**src/rtl/mem_stage.sv**
```systemverilog
// mem_stage: Y86-64 memory stage -- M pipeline register plus a req/ack data-memory FSM.
// Optional feature: define DMEM_ADDR_CHECK_EN to flag addresses above DMEM_SIZE-8 as ADR.
// Ports: clk, rst_n (async, active-low)
//        M_bubble, E_stat, E_icode, e_Cnd, e_valE, E_valA, e_dstE, E_dstM  - execute side
//        M_stat, M_icode, M_Cnd, M_valE, M_valA, M_dstE, M_dstM            - M register
//        m_valM, m_stat, m_busy                                            - stage results / stall
//        dmem_req, dmem_we, dmem_addr, dmem_wdata, dmem_rdata, dmem_ack    - memory handshake
module mem_stage #(
    parameter int DMEM_SIZE = 1024
) (
    input  logic        clk,
    input  logic        rst_n,
    input  logic        M_bubble,
    input  logic [3:0]  E_stat,
    input  logic [3:0]  E_icode,
    input  logic        e_Cnd,
    input  logic [63:0] e_valE,
    input  logic [63:0] E_valA,
    input  logic [3:0]  e_dstE,
    input  logic [3:0]  E_dstM,
    output logic [3:0]  M_stat,
    output logic [3:0]  M_icode,
    output logic [3:0]  M_dstE,
    output logic [3:0]  M_dstM,
    output logic        M_Cnd,
    output logic [63:0] M_valE,
    output logic [63:0] M_valA,
    output logic [63:0] m_valM,
    output logic [3:0]  m_stat,
    output logic        m_busy,
    output logic        dmem_req,
    output logic        dmem_we,
    output logic [63:0] dmem_addr,
    output logic [63:0] dmem_wdata,
    input  logic [63:0] dmem_rdata,
    input  logic        dmem_ack
);
    localparam logic [3:0] AOK = 4'd1;
    localparam logic [3:0] ADR = 4'd3;
    localparam logic [3:0] NOP = 4'd1;
    localparam logic [3:0] RNONE = 4'd15;
`ifdef DMEM_ADDR_CHECK_EN
    localparam bit CHK_EN = 1'b1;
`else
    localparam bit CHK_EN = 1'b0;
`endif
    localparam logic [63:0] ADDR_MAX = 64'(DMEM_SIZE - 8);

    typedef enum logic [1:0] {IDLE, REQ, DONE} state_t;

    state_t      state_q, state_d;
    logic [3:0]  stat_q, stat_d, icode_q, icode_d, dste_q, dste_d, dstm_q, dstm_d;
    logic        cnd_q, cnd_d;
    logic [63:0] vale_q, vale_d, vala_q, vala_d, valm_q, valm_d;

    function automatic logic is_rd(input logic [3:0] i);
        return i == 4'd5 || i == 4'd9 || i == 4'd11;
    endfunction

    function automatic logic is_wr(input logic [3:0] i);
        return i == 4'd4 || i == 4'd8 || i == 4'd10;
    endfunction

    // popq and ret address through the old stack pointer carried in valA
    function automatic logic [63:0] addr_of(input logic [3:0] i, input logic [63:0] ve, input logic [63:0] va);
        return (i == 4'd9 || i == 4'd11) ? va : ve;
    endfunction

    function automatic logic legal(input logic [63:0] a);
        return !CHK_EN || a <= ADDR_MAX;
    endfunction

    always_comb begin
        state_d = state_q;
        stat_d  = stat_q;
        icode_d = icode_q;
        cnd_d   = cnd_q;
        dste_d  = dste_q;
        dstm_d  = dstm_q;
        vale_d  = vale_q;
        vala_d  = vala_q;
        valm_d  = valm_q;
        if (state_q == REQ) begin
            if (dmem_ack) begin
                state_d = DONE;
                valm_d  = is_rd(icode_q) ? dmem_rdata : valm_q;
            end
        end else begin
            stat_d  = M_bubble ? AOK : E_stat;
            icode_d = M_bubble ? NOP : E_icode;
            cnd_d   = M_bubble ? 1'b0 : e_Cnd;
            dste_d  = M_bubble ? RNONE : e_dstE;
            dstm_d  = M_bubble ? RNONE : E_dstM;
            vale_d  = M_bubble ? '0 : e_valE;
            vala_d  = M_bubble ? '0 : E_valA;
            // the FSM decision is made on the values being loaded, so a request starts the next cycle
            state_d = (stat_d == AOK && (is_rd(icode_d) || is_wr(icode_d))
                       && legal(addr_of(icode_d, vale_d, vala_d))) ? REQ : DONE;
        end
    end

    always_ff @(posedge clk or negedge rst_n) begin
        if (!rst_n) begin
            state_q <= IDLE;
            stat_q  <= AOK;
            icode_q <= NOP;
            cnd_q   <= 1'b0;
            dste_q  <= RNONE;
            dstm_q  <= RNONE;
            vale_q  <= '0;
            vala_q  <= '0;
            valm_q  <= '0;
        end else begin
            state_q <= state_d;
            stat_q  <= stat_d;
            icode_q <= icode_d;
            cnd_q   <= cnd_d;
            dste_q  <= dste_d;
            dstm_q  <= dstm_d;
            vale_q  <= vale_d;
            vala_q  <= vala_d;
            valm_q  <= valm_d;
        end
    end

    assign M_stat     = stat_q;
    assign M_icode    = icode_q;
    assign M_Cnd      = cnd_q;
    assign M_dstE     = dste_q;
    assign M_dstM     = dstm_q;
    assign M_valE     = vale_q;
    assign M_valA     = vala_q;
    assign m_valM     = valm_q;
    assign m_busy     = state_q == REQ;
    assign dmem_req   = state_q == REQ;
    assign dmem_we    = state_q == REQ && is_wr(icode_q);
    assign dmem_addr  = addr_of(icode_q, vale_q, vala_q);
    assign dmem_wdata = vala_q;
    assign m_stat     = (stat_q == AOK && (is_rd(icode_q) || is_wr(icode_q)) && !legal(dmem_addr)) ? ADR : stat_q;
endmodule
```
**config.mk**
```make
export PLATFORM = ihp-sg13g2
export DESIGN_NAME = mem_stage
export DESIGN_NICKNAME = d
export VERILOG_FILES = /design/src/rtl/mem_stage.sv
export SDC_FILE = /design/constraint.sdc
export NUM_CORES = 1
export LEC_CHECK = 0
export BUFFER_PORTS_ARGS = -buffer_cell sg13g2_buf_2
export CORE_MARGIN = 20
export CORE_UTILIZATION = 50
export DETAILED_ROUTE_END_ITERATION = 6
export MAX_ROUTING_LAYER = Metal4
export PLACE_DENSITY = 0.87
export RECOVER_POWER = 50
export SYNTH_ARGS = -nofsm -noshare
export SYNTH_HDL_FRONTEND = slang
export SYNTH_SLANG_ARGS = --single-unit
```
**constraint.sdc**
```tcl
create_clock -name clk -period 1.5 [get_ports clk]
set_input_delay 0.3 -clock clk [delete_from_list [all_inputs] [get_ports clk]]
set_output_delay 0.3 -clock clk [all_outputs]
set_load 0.03 [all_outputs]
```
=== Yosys cells after proc, flatten, opt, wreduce, memory -nomap -nowiden ===
Cells that the tools add are included.

* Latch bits: 0
* Memories kept: 0
* ROM bits: 0
* Bits in registers: 211
* Memory bits (writable): 0
* Word-level logic and storage cells: 48
* Output and inout bits: 344
* Input port bits: 213

* Reduce and logical (&&, ||, !) cells: 13
* Order comparisons: 0
* Divide/modulo/power cells: 0
* Shifts and indexed selects: 0
* Eq/ne operators: 15
* Multipliers: 0
* Add/sub/neg operators: 0
* Muxes and demuxes: 11
* Bitwise operators: 0

{| class="wikitable"
|+ Operators with widths
! operator !! count
|-
| $mux 64 || 3
|-
| $eq 4x4->1 const B || 8
|-
| $eq 4x3->1 const B || 4
|-
| $mux 4 || 4
|-
| $logic_or 1x1->1 || 10
|-
| $mux 2 || 3
|-
| $eq 4x1->1 const B || 1
|-
| $reduce_and 3->1 || 1
|-
| $eq 2x1->1 const B || 1
|-
| $logic_and 1x1->1 || 2
|-
| $ne 2x1->1 const B || 1
|-
| $mux 1 || 1
|}

=== Logic depth before layout (Yosys ltp) ===
Gate-level depths: netlist (run 1).

* Depth in word-level cells: 8
* Depth in mapped cells: 6
* Gate-level depth less buffers: 4

=== Worst setup path after synthesis (run 1) ===
OpenSTA, ideal clock, no wires.

* Path kind: register to output
* From: register icode_q[2] (netlist: M_icode[2])
* To: output dmem_addr[0]
* Cell stages (with the launch flop): 6
* Buffers on the path: 2
* Arrival: 0.962 ns
* Data required time: 1.200 ns
* Setup slack: 0.238 ns
* Cells stage by stage: dfrbpq_1 -> nand2b_1 -> nor2_1 -> buf_2 -> buf_2 -> mux2_1

* Word-level cells in the longest chain between the ends: 3
* Elaborated cells between the ends (all ways): 4
* Those cells by class: eq/ne: 2; mux: 1; reduce/logical: 1

{| class="wikitable"
|+ RTL lines
! element !! line !! RTL
|-
| start, declared || 52 || <nowiki>logic [3:0] stat_q, stat_d, icode_q, icode_d, dste_q, dste_d, dstm_q, dstm_d;</nowiki>
|-
| start signal, assigned || 116 || <nowiki>icode_q <= icode_d;</nowiki>
|-
| $eq 4x4->1 || n/a ||
|-
| $logic_or 1x1->1 (*) || 66 || <nowiki>return (i == 4'd9 || i == 4'd11) ? va : ve;</nowiki>
|-
| $mux 64 (*) || 66 ||
|-
| end, declared || 33 || <nowiki>output logic [63:0] dmem_addr,</nowiki>
|}

Every way passes the cells marked *; elsewhere a longest branch is shown, timed or not.

=== Final worst setup path (run 1) ===
* From: register icode_q[2] (netlist: M_icode[2])
* To: output dmem_addr[43]

Same word-level chain as after synthesis.

==> reports/metrics.cfg, run 1 <==
[synth]
syn_area_mm2 = 0.0178
syn_area_per_cell_um2 = 19.3
syn_nets = 1134
synth.top_cell.area_share_pct = 58.2
yosysTopAreaCell = dfrbpq_1
synth-simple-area-share_pct = 13.7
synth.area.top_cells = dfrbpq_1 58%, mux2_1 13%, o21ai_1 7.5%, nand2b_1 7.0%, nand2_1 5.5%
synth-seq-cells = 211
synth-xor-area-share_pct = 0
synth.most_common_cell = dfrbpq_1
synth_compound_area_share_pct = 7.57
syn_inst = 921
synth.distinct_cells = 19
yosysWarnings = 1
synth_comb_area_leader = simple AND/OR/NAND/NOR gates
synth_mux_area_share_pct = 13.2
ys_seq_area_share_pct = 58.2
synth_flop_cell = dfrbpq_1
synth_common_cells = 211 x dfrbpq_1, 146 x o21ai_1, 138 x nand2b_1

[routing]
routed_wl_um = 55500
drtAntennaViolNets = 0
drt_first_iter_violations = 720
route.metal4.wl_um = 3300
via_per_inst = 5.98
wl_metal2_um = 29500
detail_route.wl_per_cell_um = 36.1
vias = 9204
firstDrtPassIters = 7
drc_errors = 0
wl_metal3_um = 22700

[place]
place_inst = 1493
gp_congestion = 0.796
hpwl_um = 42700
place_ws_ns = 0.00994
placedInstanceArea_mm2 = 0.0228
port_buffers = 556

[layout]
layoutNonFillerInstCount = 1539
fillers = 1495
drive_above_1_share_pct = 32.5
fin_util_pct = 71.3
fin_nets = 1752
n_antenna_cell = 0
area_delta_synth_final_pct = 39.8
fin_area_mm2 = 0.0249

[outcome]
violations = negative setup slack
status = complete, but fails checks

[power]
peakVddDrop_uv = 15500
leakagePower_nw = 855
p_total_mw = 14.1
power_density_mw_per_mm2 = 567

[floorplan]
num_rows = 49
start_util_pct = 51.0
io_pins = 557
coreArea_mm2 = 0.0349
nWellTaps = 0
die_x_um = 229
die_h_um = 229
dieArea_mm2 = 0.0522

[grt]
grt_pass1_wl_um = 76100
grt-ovfl-total = 0
grt_use_total_pct = 18.0
grt_pass1_vias = 9045
grt_max_degree = 9
antenna_found_initial = 0

[sta]
setup_violations = 47
relSlewSlack_pct = 89.6
drv_fanout = 0
layout_setup_ws_ns = -0.0438
fin_hold_ws_ns = 0.170
hold_viol_final = 0
finalSetupTns_ns = -1.03
rsz0062_at_grt = yes
clock_skew_ns = 0.00959
finalMaxSlewViolations = 0
clock.fmax_mhz = 648
finalCriticalPeriod_ns = 1.54
finalCritPeriodShare_pct = 103
worstMarginPinSlew_ns = 0.260

[setup_path]
slowest_delay_ns = 0.18
cp-startpoint = M_icode[2]
path_cells = nand2b_1, nor2_2, buf_1, buf_8, buf_16, mux2_1, buf_8
r2r_slack_ns = 0.09
path_buf_inv = 4
crit_path_frequent_cell = buf_8
cp_max_fo = 7
critPathLaunchType = register
cp-end-kind = primary output
crit_path_end = dmem_addr[43]
path_class = register to primary output
reg2reg_from = M_icode[2]
crit_cells = 7
worst_ep_required_time_ns = 1.20
cp_top_family = buffers and inverters
r2r_cells = 11
cp_data_arrival_time_ns = 1.24
worstReg2RegEnd = m_valM[55]
critPathSlowestCell = dfrbpq_2

[clocking]
htree_levels = 2
clk_path_buf_depth = 3
cts_root_buf = buf_8
cts.sinks = 211
cts_buffers = 32
holdBufCountCts = 0
worstSkewPairLatency_ns = 0.30
cts_tree = built
path_clk_slew_ns = 0.03

[flow_run]
maxCapViolCount = 0

[min_path]
hp-class = input pin to register

[how the worst min path moves through the flow]
stage	slack [ns]	cells past startpoint	startpoint	endpoint
floorplan	0.35	2	M_Cnd	M_Cnd
global placement	0.28	2	M_valE[57]	M_valE[57]
detailed placement	0.29	2	M_valE[1]	M_valE[1]
CTS	0.16	3	e_valE[50]	M_valE[50]
global route	0.15	3	e_valE[0]	M_valE[0]
finish	0.17	3	e_valE[43]	M_valE[43]
[layer usage]
layer / vias to the layer above / share of wire [%] / track usage [%]
Metal1: 4400 / - / -
Metal5: - / 0 / -
Metal4: 0 / 5.9 / 0.423
Metal2: 4419 / 53 / 34.4
Metal3: 385 / 41 / 18.8
[layout by cell type (no fill, tap or decap), drive strengths merged]
cell,instances
buf,750
dfrbpq,211
o21ai,146
nand2b,138
nand2,135
mux2,129
inv,11
or3,10
nor2,3
and3,1
nand4,1
nand3b,1
nor4,1
a21o,1
a21oi,1
[state kept, by name, indices dropped and copies added, names as in the netlist]
register / count
M_valE: 64
m_valM: 64
M_dstE: 4
M_dstM: 4
M_stat: 4
M_icode: 4
state_q: 2
M_Cnd: 1
M_valA: 64
[report_power, final]
part / internal (mW) / total, mW / switching [mW]
clock: 3.04 / 4.67 / 1.64
sequential: 7.80 / 7.94 / 0.132
combinational: 0.661 / 1.49 / 0.825
[area by class of cell]
type | count | area [um2] | area share (%)
multi-input combinational | 567 | 6120 | 24.6
timing repair buffer | 716 | 6900 | 27.8
clock buffer | 34 | 1430 | 5.77
sequential | 211 | 10300 | 41.6
inverter | 11 | 65.3 | 0.263
[cells by family after synthesis]
kind of cell	Yosys count
flip-flops	211
AO/OA/AOI/OAI	148
multiplexers	129
AND/OR/NAND/NOR	290
buffers and inverters	143
[worst min-delay path: cells and delay by family]
kind                   cells  cell delay [ns]
AOI/OAI and AO/OA          1             0.05
and+or+nand+nor            1             0.04
buffers and inverters      1             0.06
[what timing repair did]
| item | 4_1_cts | 5_1_grt |
|---|---|---|
| endpoints found under the setup margin | 65 | 105 |
| pin swaps | 2 | 3 |
| gates resized for setup | 78 | 37 |
| setup buffers | 12 | 10 |
Power figures use the tool's default switching activity.
==> run 2: changes to the inputs <==
--- a/config.mk
+++ b/config.mk
@@ -7,10 +7,10 @@
 export LEC_CHECK = 0
 export BUFFER_PORTS_ARGS = -buffer_cell sg13g2_buf_2
 export CORE_MARGIN = 20
-export CORE_UTILIZATION = 50
+export CORE_UTILIZATION = 43
 export DETAILED_ROUTE_END_ITERATION = 6
 export MAX_ROUTING_LAYER = Metal4
-export PLACE_DENSITY = 0.87
+export PLACE_DENSITY = 0.79
 export RECOVER_POWER = 50
 export SYNTH_ARGS = -nofsm -noshare
 export SYNTH_HDL_FRONTEND = slang
==> constraint.sdc (replaced) <==
create_clock -name clk -period 1.25 [get_ports clk]
set_input_delay 0.25 -clock clk [delete_from_list [all_inputs] [get_ports clk]]
set_output_delay 0.25 -clock clk [all_outputs]
set_load 0.03 [all_outputs]
==> reports/metrics.cfg, run 2 (synthesized netlist as in run 1, its figures left out) <==
[layout]
fillers = 1995  ; was 1,495
drive_above_1_share_pct = 36.0  ; was 32.5%
fin_util_pct = 62.2  ; was 71.3%
layoutNonFillerInstCount = 1556  ; was 1,539
area_delta_synth_final_pct = 42.2  ; was 39.8%
fin_nets = 1769  ; was 1,752
n_antenna_cell = 0  ; unchanged
final_cell_mix = 422 x buf_2, 211 x dfrbpq_1, 208 x buf_1  ; was 375 x buf_2, 254 x buf_1, 209 x dfrbpq_1
layout_commonest_cell = buf_2  ; unchanged

[clocking]
cts_root_buf = buf_8  ; unchanged
path_clk_slew_ns = 0.03  ; about the same
htree_levels = 2  ; unchanged
holdBufCountCts = 0  ; unchanged
clk_path_buf_depth = 3  ; unchanged
worstSkewPairLatency_ns = 0.30  ; about the same
cts_buffers = 32  ; unchanged
cts.sinks = 211  ; unchanged
cts_tree = built  ; unchanged

[grt]
use_metal4_pct = 0.149  ; was 0.423%
grt_util_metal2_pct = 27.9  ; was 34.4%
grt_pass1_vias = 9084  ; was 9,045
grt_max_degree = 9  ; unchanged
grt_use_metal3_pct = 17.1  ; was 18.8%
antenna_found_initial = 0  ; unchanged
grt-ovfl-total = 0  ; unchanged
grt_use_total_pct = 15.2  ; was 18.0%
grt_pass1_wl_um = 73600  ; was 76,100 um
busiest_layer = Metal2  ; unchanged

[routing]
via_per_inst = 5.61  ; was 5.98
detail_route.wl_per_cell_um = 33.9  ; was 36.1 um
vias = 8736  ; was 9,204
drtAntennaViolNets = 0  ; unchanged
routed_wl_um = 52700  ; was 55,500 um
drc_errors = 0  ; unchanged
drt_first_iter_violations = 497  ; was 720
firstDrtPassIters = 4  ; was 7

[floorplan]
nWellTaps = 0  ; unchanged
start_util_pct = 43.7  ; was 51.0%
coreArea_mm2 = 0.0407  ; was 0.0349 mm2
dieArea_mm2 = 0.0592  ; was 0.0522 mm2
die_h_um = 243  ; was 229 um
io_pins = 557  ; unchanged
die_x_um = 243  ; was 229 um
num_rows = 53  ; was 49

[sta]
worstMarginPinSlew_ns = 0.247  ; was 0.260 ns
drv_fanout = 0  ; unchanged
clock_skew_ns = 0.0120  ; was 0.00959 ns
fin_hold_ws_ns = 0.123  ; was 0.170 ns
finalCriticalPeriod_ns = 1.45
finalSetupTns_ns = -14.26  ; was -1.03 ns
finalCritPeriodShare_pct = 116
layout_setup_ws_ns = -0.201  ; was -0.0438 ns
relSlewSlack_pct = 90.1  ; was 89.6%
rsz0062_at_grt = yes  ; unchanged
clock.fmax_mhz = 689
hold_viol_final = 0  ; unchanged
finalMaxSlewViolations = 0  ; unchanged
setup_violations = 127  ; was 47

[setup_path]
worst_ep_required_time_ns = 1.00  ; was 1.20 ns
cp_data_arrival_time_ns = 1.20  ; was 1.24 ns
critPathLaunchType = register  ; unchanged
path_class = register to primary output  ; unchanged
cp-end-kind = primary output  ; unchanged
cp_max_fo = 7  ; unchanged

[power]
leakagePower_nw = 1190  ; was 855 nW
peakVddDrop_uv = 14200  ; was 15,500 uV
power_density_mw_per_mm2 = 667  ; was 567 mW/mm2

[place]
place_inst = 1503  ; was 1,493
hpwl_um = 42700  ; about the same
gp_congestion = 0.794  ; was 0.796
port_buffers = 556  ; unchanged
place_ws_ns = -0.103  ; was 0.00994 ns

[outcome]
violations = negative setup slack  ; unchanged
status = complete, but fails checks  ; unchanged

[min_path]
hp-class = input pin to register  ; unchanged

[flow_run]
maxCapViolCount = 0  ; unchanged

## run 2: cell count changes in the layout (fill, tap and decap cells not counted), sizes merged
cell  change
buf      +17
## run 2: area by class of cell
type / instances / area, um2 / area share, %
inverters: 11 / 59.9 / 0.237
clock buffers: 34 / 1430 / 5.67
repair buffers: 733 / 7330 / 29.0
flip-flops and latches: 211 / 10300 / 40.9
multi-input cells: 567 / 6120 / 24.2
## run 2: critical path: stages (launching register included)
cell and delay, ns:
dfrbpq_1 0.17, nand2b_1 0.10, nor2_2 0.08, buf_8 0.10, buf_8 0.09, buf_16 0.08, mux2_1 0.17, buf_4 0.10
## run 2: what timing repair did
action                     4_1_cts  5_1_grt
gates cloned                     0        0
setup buffers                   12       12
pin swaps                        3        3
setup endpoints to repair       83      145
gates resized for setup         99       19
## run 2: layer usage
metal,wire length [um],part of all wire [%]
Metal3,23000,44
Metal4,826,1.6
Metal5,0,0
Metal2,28800,55
## run 2: where the power goes
group / internal (mW) / switching (mW) / total (mW)
logic: 0.794 / 0.963 / 1.76
registers: 9.36 / 0.156 / 9.52
clock network: 3.64 / 1.95 / 5.59
## run 2: path summary, 6_finish.rpt
path / startpoint / end / slack, ns / depth (start not counted)
worst max-delay path: M_icode[2] / dmem_addr[25] / -0.20 / 7
worst min-delay path: e_valE[3] / M_valE[3] / 0.12 / 3
worst max register to register: M_icode[2] / m_valM[46] / -0.11 / 11
worst min register to register: M_Cnd / M_Cnd / 0.29 / 2
max in group asynchronous: rst_n / M_valE[9] / 0.21 / 4
min in group asynchronous: rst_n / m_valM[52] / 0.22 / 1
## run 2: metrics by stage
step	area [um2]	total power [mW]
after floorplan	17800	10.4
after global placement	23100	11.2
after detailed placement	23200	11.3
after CTS	25300	16.9
after global routing	25300	17.3
final	25300	16.9
==> run 3: changes to the inputs <==
--- a/config.mk
+++ b/config.mk
@@ -10,7 +10,7 @@
 export CORE_UTILIZATION = 43
 export DETAILED_ROUTE_END_ITERATION = 6
 export MAX_ROUTING_LAYER = Metal4
-export PLACE_DENSITY = 0.79
+export PLACE_DENSITY = 0.78
 export RECOVER_POWER = 50
 export SYNTH_ARGS = -nofsm -noshare
 export SYNTH_HDL_FRONTEND = slang
==> reports/metrics.cfg, run 3 (synthesized netlist as in run 1, its figures left out) <==
[power]
switching_share_pct = 18.2  ; about the same
leakagePower_nw = 1180  ; was 1190 nW
peakVddDrop_uv = 31600  ; was 14,200 uV
power.share.sequential_pct = 56.3  ; was 56.4%
p_sw_mw = 3.07  ; about the same
pwr-share-comb_pct = 10.6  ; was 10.4%
p_int_mw = 13.8  ; about the same
power_density_mw_per_mm2 = 660  ; was 667 mW/mm2
pwr-share-clk_pct = 33.0  ; was 33.2%
p_total_mw = 16.9  ; about the same

[floorplan]
nWellTaps = 0  ; unchanged
coreArea_mm2 = 0.0407  ; unchanged
io_pins = 557  ; unchanged
dieArea_mm2 = 0.0592  ; unchanged
die_x_um = 243  ; unchanged
num_rows = 53  ; unchanged
start_util_pct = 43.7  ; unchanged
die_h_um = 243  ; unchanged

[routing]
drc_errors = 0  ; unchanged
routed_wl_um = 53400  ; was 52,700 um
detail_route.wl_per_cell_um = 34.1  ; was 33.9 um
via_per_inst = 5.67  ; was 5.61
drt_first_iter_violations = 398  ; was 497
firstDrtPassIters = 5  ; was 4
vias = 8895  ; was 8,736
drtAntennaViolNets = 0  ; unchanged

[place]
gp_congestion = 0.799  ; was 0.794
placedInstanceArea_mm2 = 0.0233  ; was 0.0232 mm2
hpwl_um = 42800  ; was 42,700 um
port_buffers = 556  ; unchanged
place_ws_ns = -0.158  ; was -0.103 ns

[sta]
relSlewSlack_pct = 90.0  ; was 90.1%
finalCriticalPeriod_ns = 1.46  ; was 1.45 ns
setup_violations = 116  ; was 127
finalMaxSlewViolations = 0  ; unchanged
clock.fmax_mhz = 685  ; was 689 MHz
finalCritPeriodShare_pct = 117  ; was 116%
layout_setup_ws_ns = -0.209  ; was -0.201 ns
drv_fanout = 0  ; unchanged
worstMarginPinSlew_ns = 0.250  ; was 0.247 ns
hold_viol_final = 0  ; unchanged
clock_skew_ns = 0.00385  ; was 0.0120 ns
finalSetupTns_ns = -13.01  ; was -14.26 ns
rsz0062_at_grt = yes  ; unchanged

[clocking]
htree_levels = 2  ; unchanged
cts_tree = built  ; unchanged
cts_root_buf = buf_8  ; unchanged
cts.sinks = 211  ; unchanged
clk_path_buf_depth = 3  ; unchanged
worstSkewPairLatency_ns = 0.30  ; about the same
path_clk_slew_ns = 0.03  ; about the same
cts_buffers = 32  ; unchanged

[outcome]
violations = negative setup slack  ; unchanged
status = complete, but fails checks  ; unchanged

[grt]
grt_util_metal2_pct = 28.4  ; was 27.9%
grt_pass1_wl_um = 73900  ; was 73,600 um
busiest_layer = Metal2  ; unchanged
grt_pass1_vias = 9072  ; was 9,084
grt_use_total_pct = 15.4  ; was 15.2%
grt_max_degree = 9  ; unchanged
use_metal4_pct = 0.216  ; was 0.149%
antenna_found_initial = 0  ; unchanged
grt_use_metal3_pct = 17.1  ; about the same
grt-ovfl-total = 0  ; unchanged

[setup_path]
cp_max_fo = 8  ; was 7
cp-startpoint = M_icode[2]  ; unchanged
r2r_cells = 10  ; was 11
r2r_slack_ns = -0.06  ; was -0.11 ns
cp-end-kind = primary output  ; unchanged
critPathSlowestCell = dfrbpq_1  ; unchanged
slowest_delay_ns = 0.17  ; about the same
reg2reg_from = M_icode[2]  ; unchanged
worst_ep_required_time_ns = 1.00  ; about the same
critPathLaunchType = register  ; unchanged
path_cells = nand2b_2, nor2_2, buf_8, buf_16, buf_2, mux2_1, buf_4  ; was nand2b_1, nor2_2, buf_8, buf_8, buf_16, mux2_1, buf_4
cp_data_arrival_time_ns = 1.21  ; was 1.20 ns
path_class = register to primary output  ; unchanged

[layout]
n_antenna_cell = 0  ; unchanged
area_delta_synth_final_pct = 44.1  ; was 42.2%
fin_nets = 1781  ; was 1,769
layout_commonest_cell = buf_2  ; unchanged
fin_area_mm2 = 0.0256  ; was 0.0253 mm2
final_cell_mix = 404 x buf_2, 239 x buf_1, 210 x dfrbpq_1  ; was 422 x buf_2, 211 x dfrbpq_1, 208 x buf_1
drive_above_1_share_pct = 34.6  ; was 36.0%
fin_util_pct = 63.0  ; was 62.2%

[min_path]
hp-class = input pin to register  ; unchanged
min_from = e_valE[25]  ; was e_valE[3]
hold_depth = 3  ; unchanged

[flow_run]
maxCapViolCount = 0  ; unchanged

==> run 3: cell count changes in the layout (fill, tap and decap cells not counted), moves of 4 or more <==
| cell | before | now |
|---|---|---|
| buf_2 | 422 | 404 |
| buf_4 | 67 | 60 |
| buf_8 | 33 | 29 |
| buf_1 | 208 | 239 |
| buf_16 | 37 | 47 |
==> run 3: layout make-up <==
class                   instances  area (um2)
repair buffers                745        7650
multi-input cells             567        6120
fillers                      1995       15100
clock buffers                  34        1430
inverters                      11        59.9
flip-flops and latches        211       10300
==> run 3: path summary, 6_finish.rpt <==
kind / endpoint
min in group asynchronous: M_valE[48]
max in group asynchronous: M_valA[39]
worst max-delay path: dmem_addr[55]
worst min-delay path: M_valE[25]
worst max register to register: m_valM[43]
worst min register to register: M_Cnd
==> run 3: metal layers <==
layer / wire, um / vias to the layer above
Metal1: - / 4460
Metal5: 0 / -
Metal3: 23000 / 175
Metal4: 1320 / 0
Metal2: 29100 / 4260
==> run 3: repair_timing <==
action,CTS,global route
gates resized for setup,122,20
hold buffers,0,0
pin swaps,4,3
endpoints found under the setup margin,95,134
setup buffers,9,15
==> run 3: power by group through the flow <==
| stage | combinational, mW | sequential, mW | clock (mW) |
|---|---|---|---|
| finish | 1.80 | 9.52 | 5.58 |
| global route | 1.89 | 9.54 | 5.85 |
| CTS | 1.81 | 9.51 | 5.61 |
| detailed placement | 1.70 | 9.58 | 0 |
| global placement | 1.68 | 9.58 | 0 |
| floorplan | 0.648 | 9.74 | 0 |
==> run 3: stage by stage <==
stage          cells  hold WS (ns)
4_1_cts         1555        0.0988
2_1_floorplan    921         0.347
6_report        1568         0.124
3_3_place_gp    1511         0.277
5_1_grt         1568        0.0897
3_5_place_dp    1512         0.278
==> run 3: critical path: cells and delay by family, from the launching register on <==
kind                   cells  cell delay, ns
buffers and inverters      4            0.38
flip-flops                 1            0.17
multiplexers               1            0.16
AND/OR/NAND/NOR            2            0.20
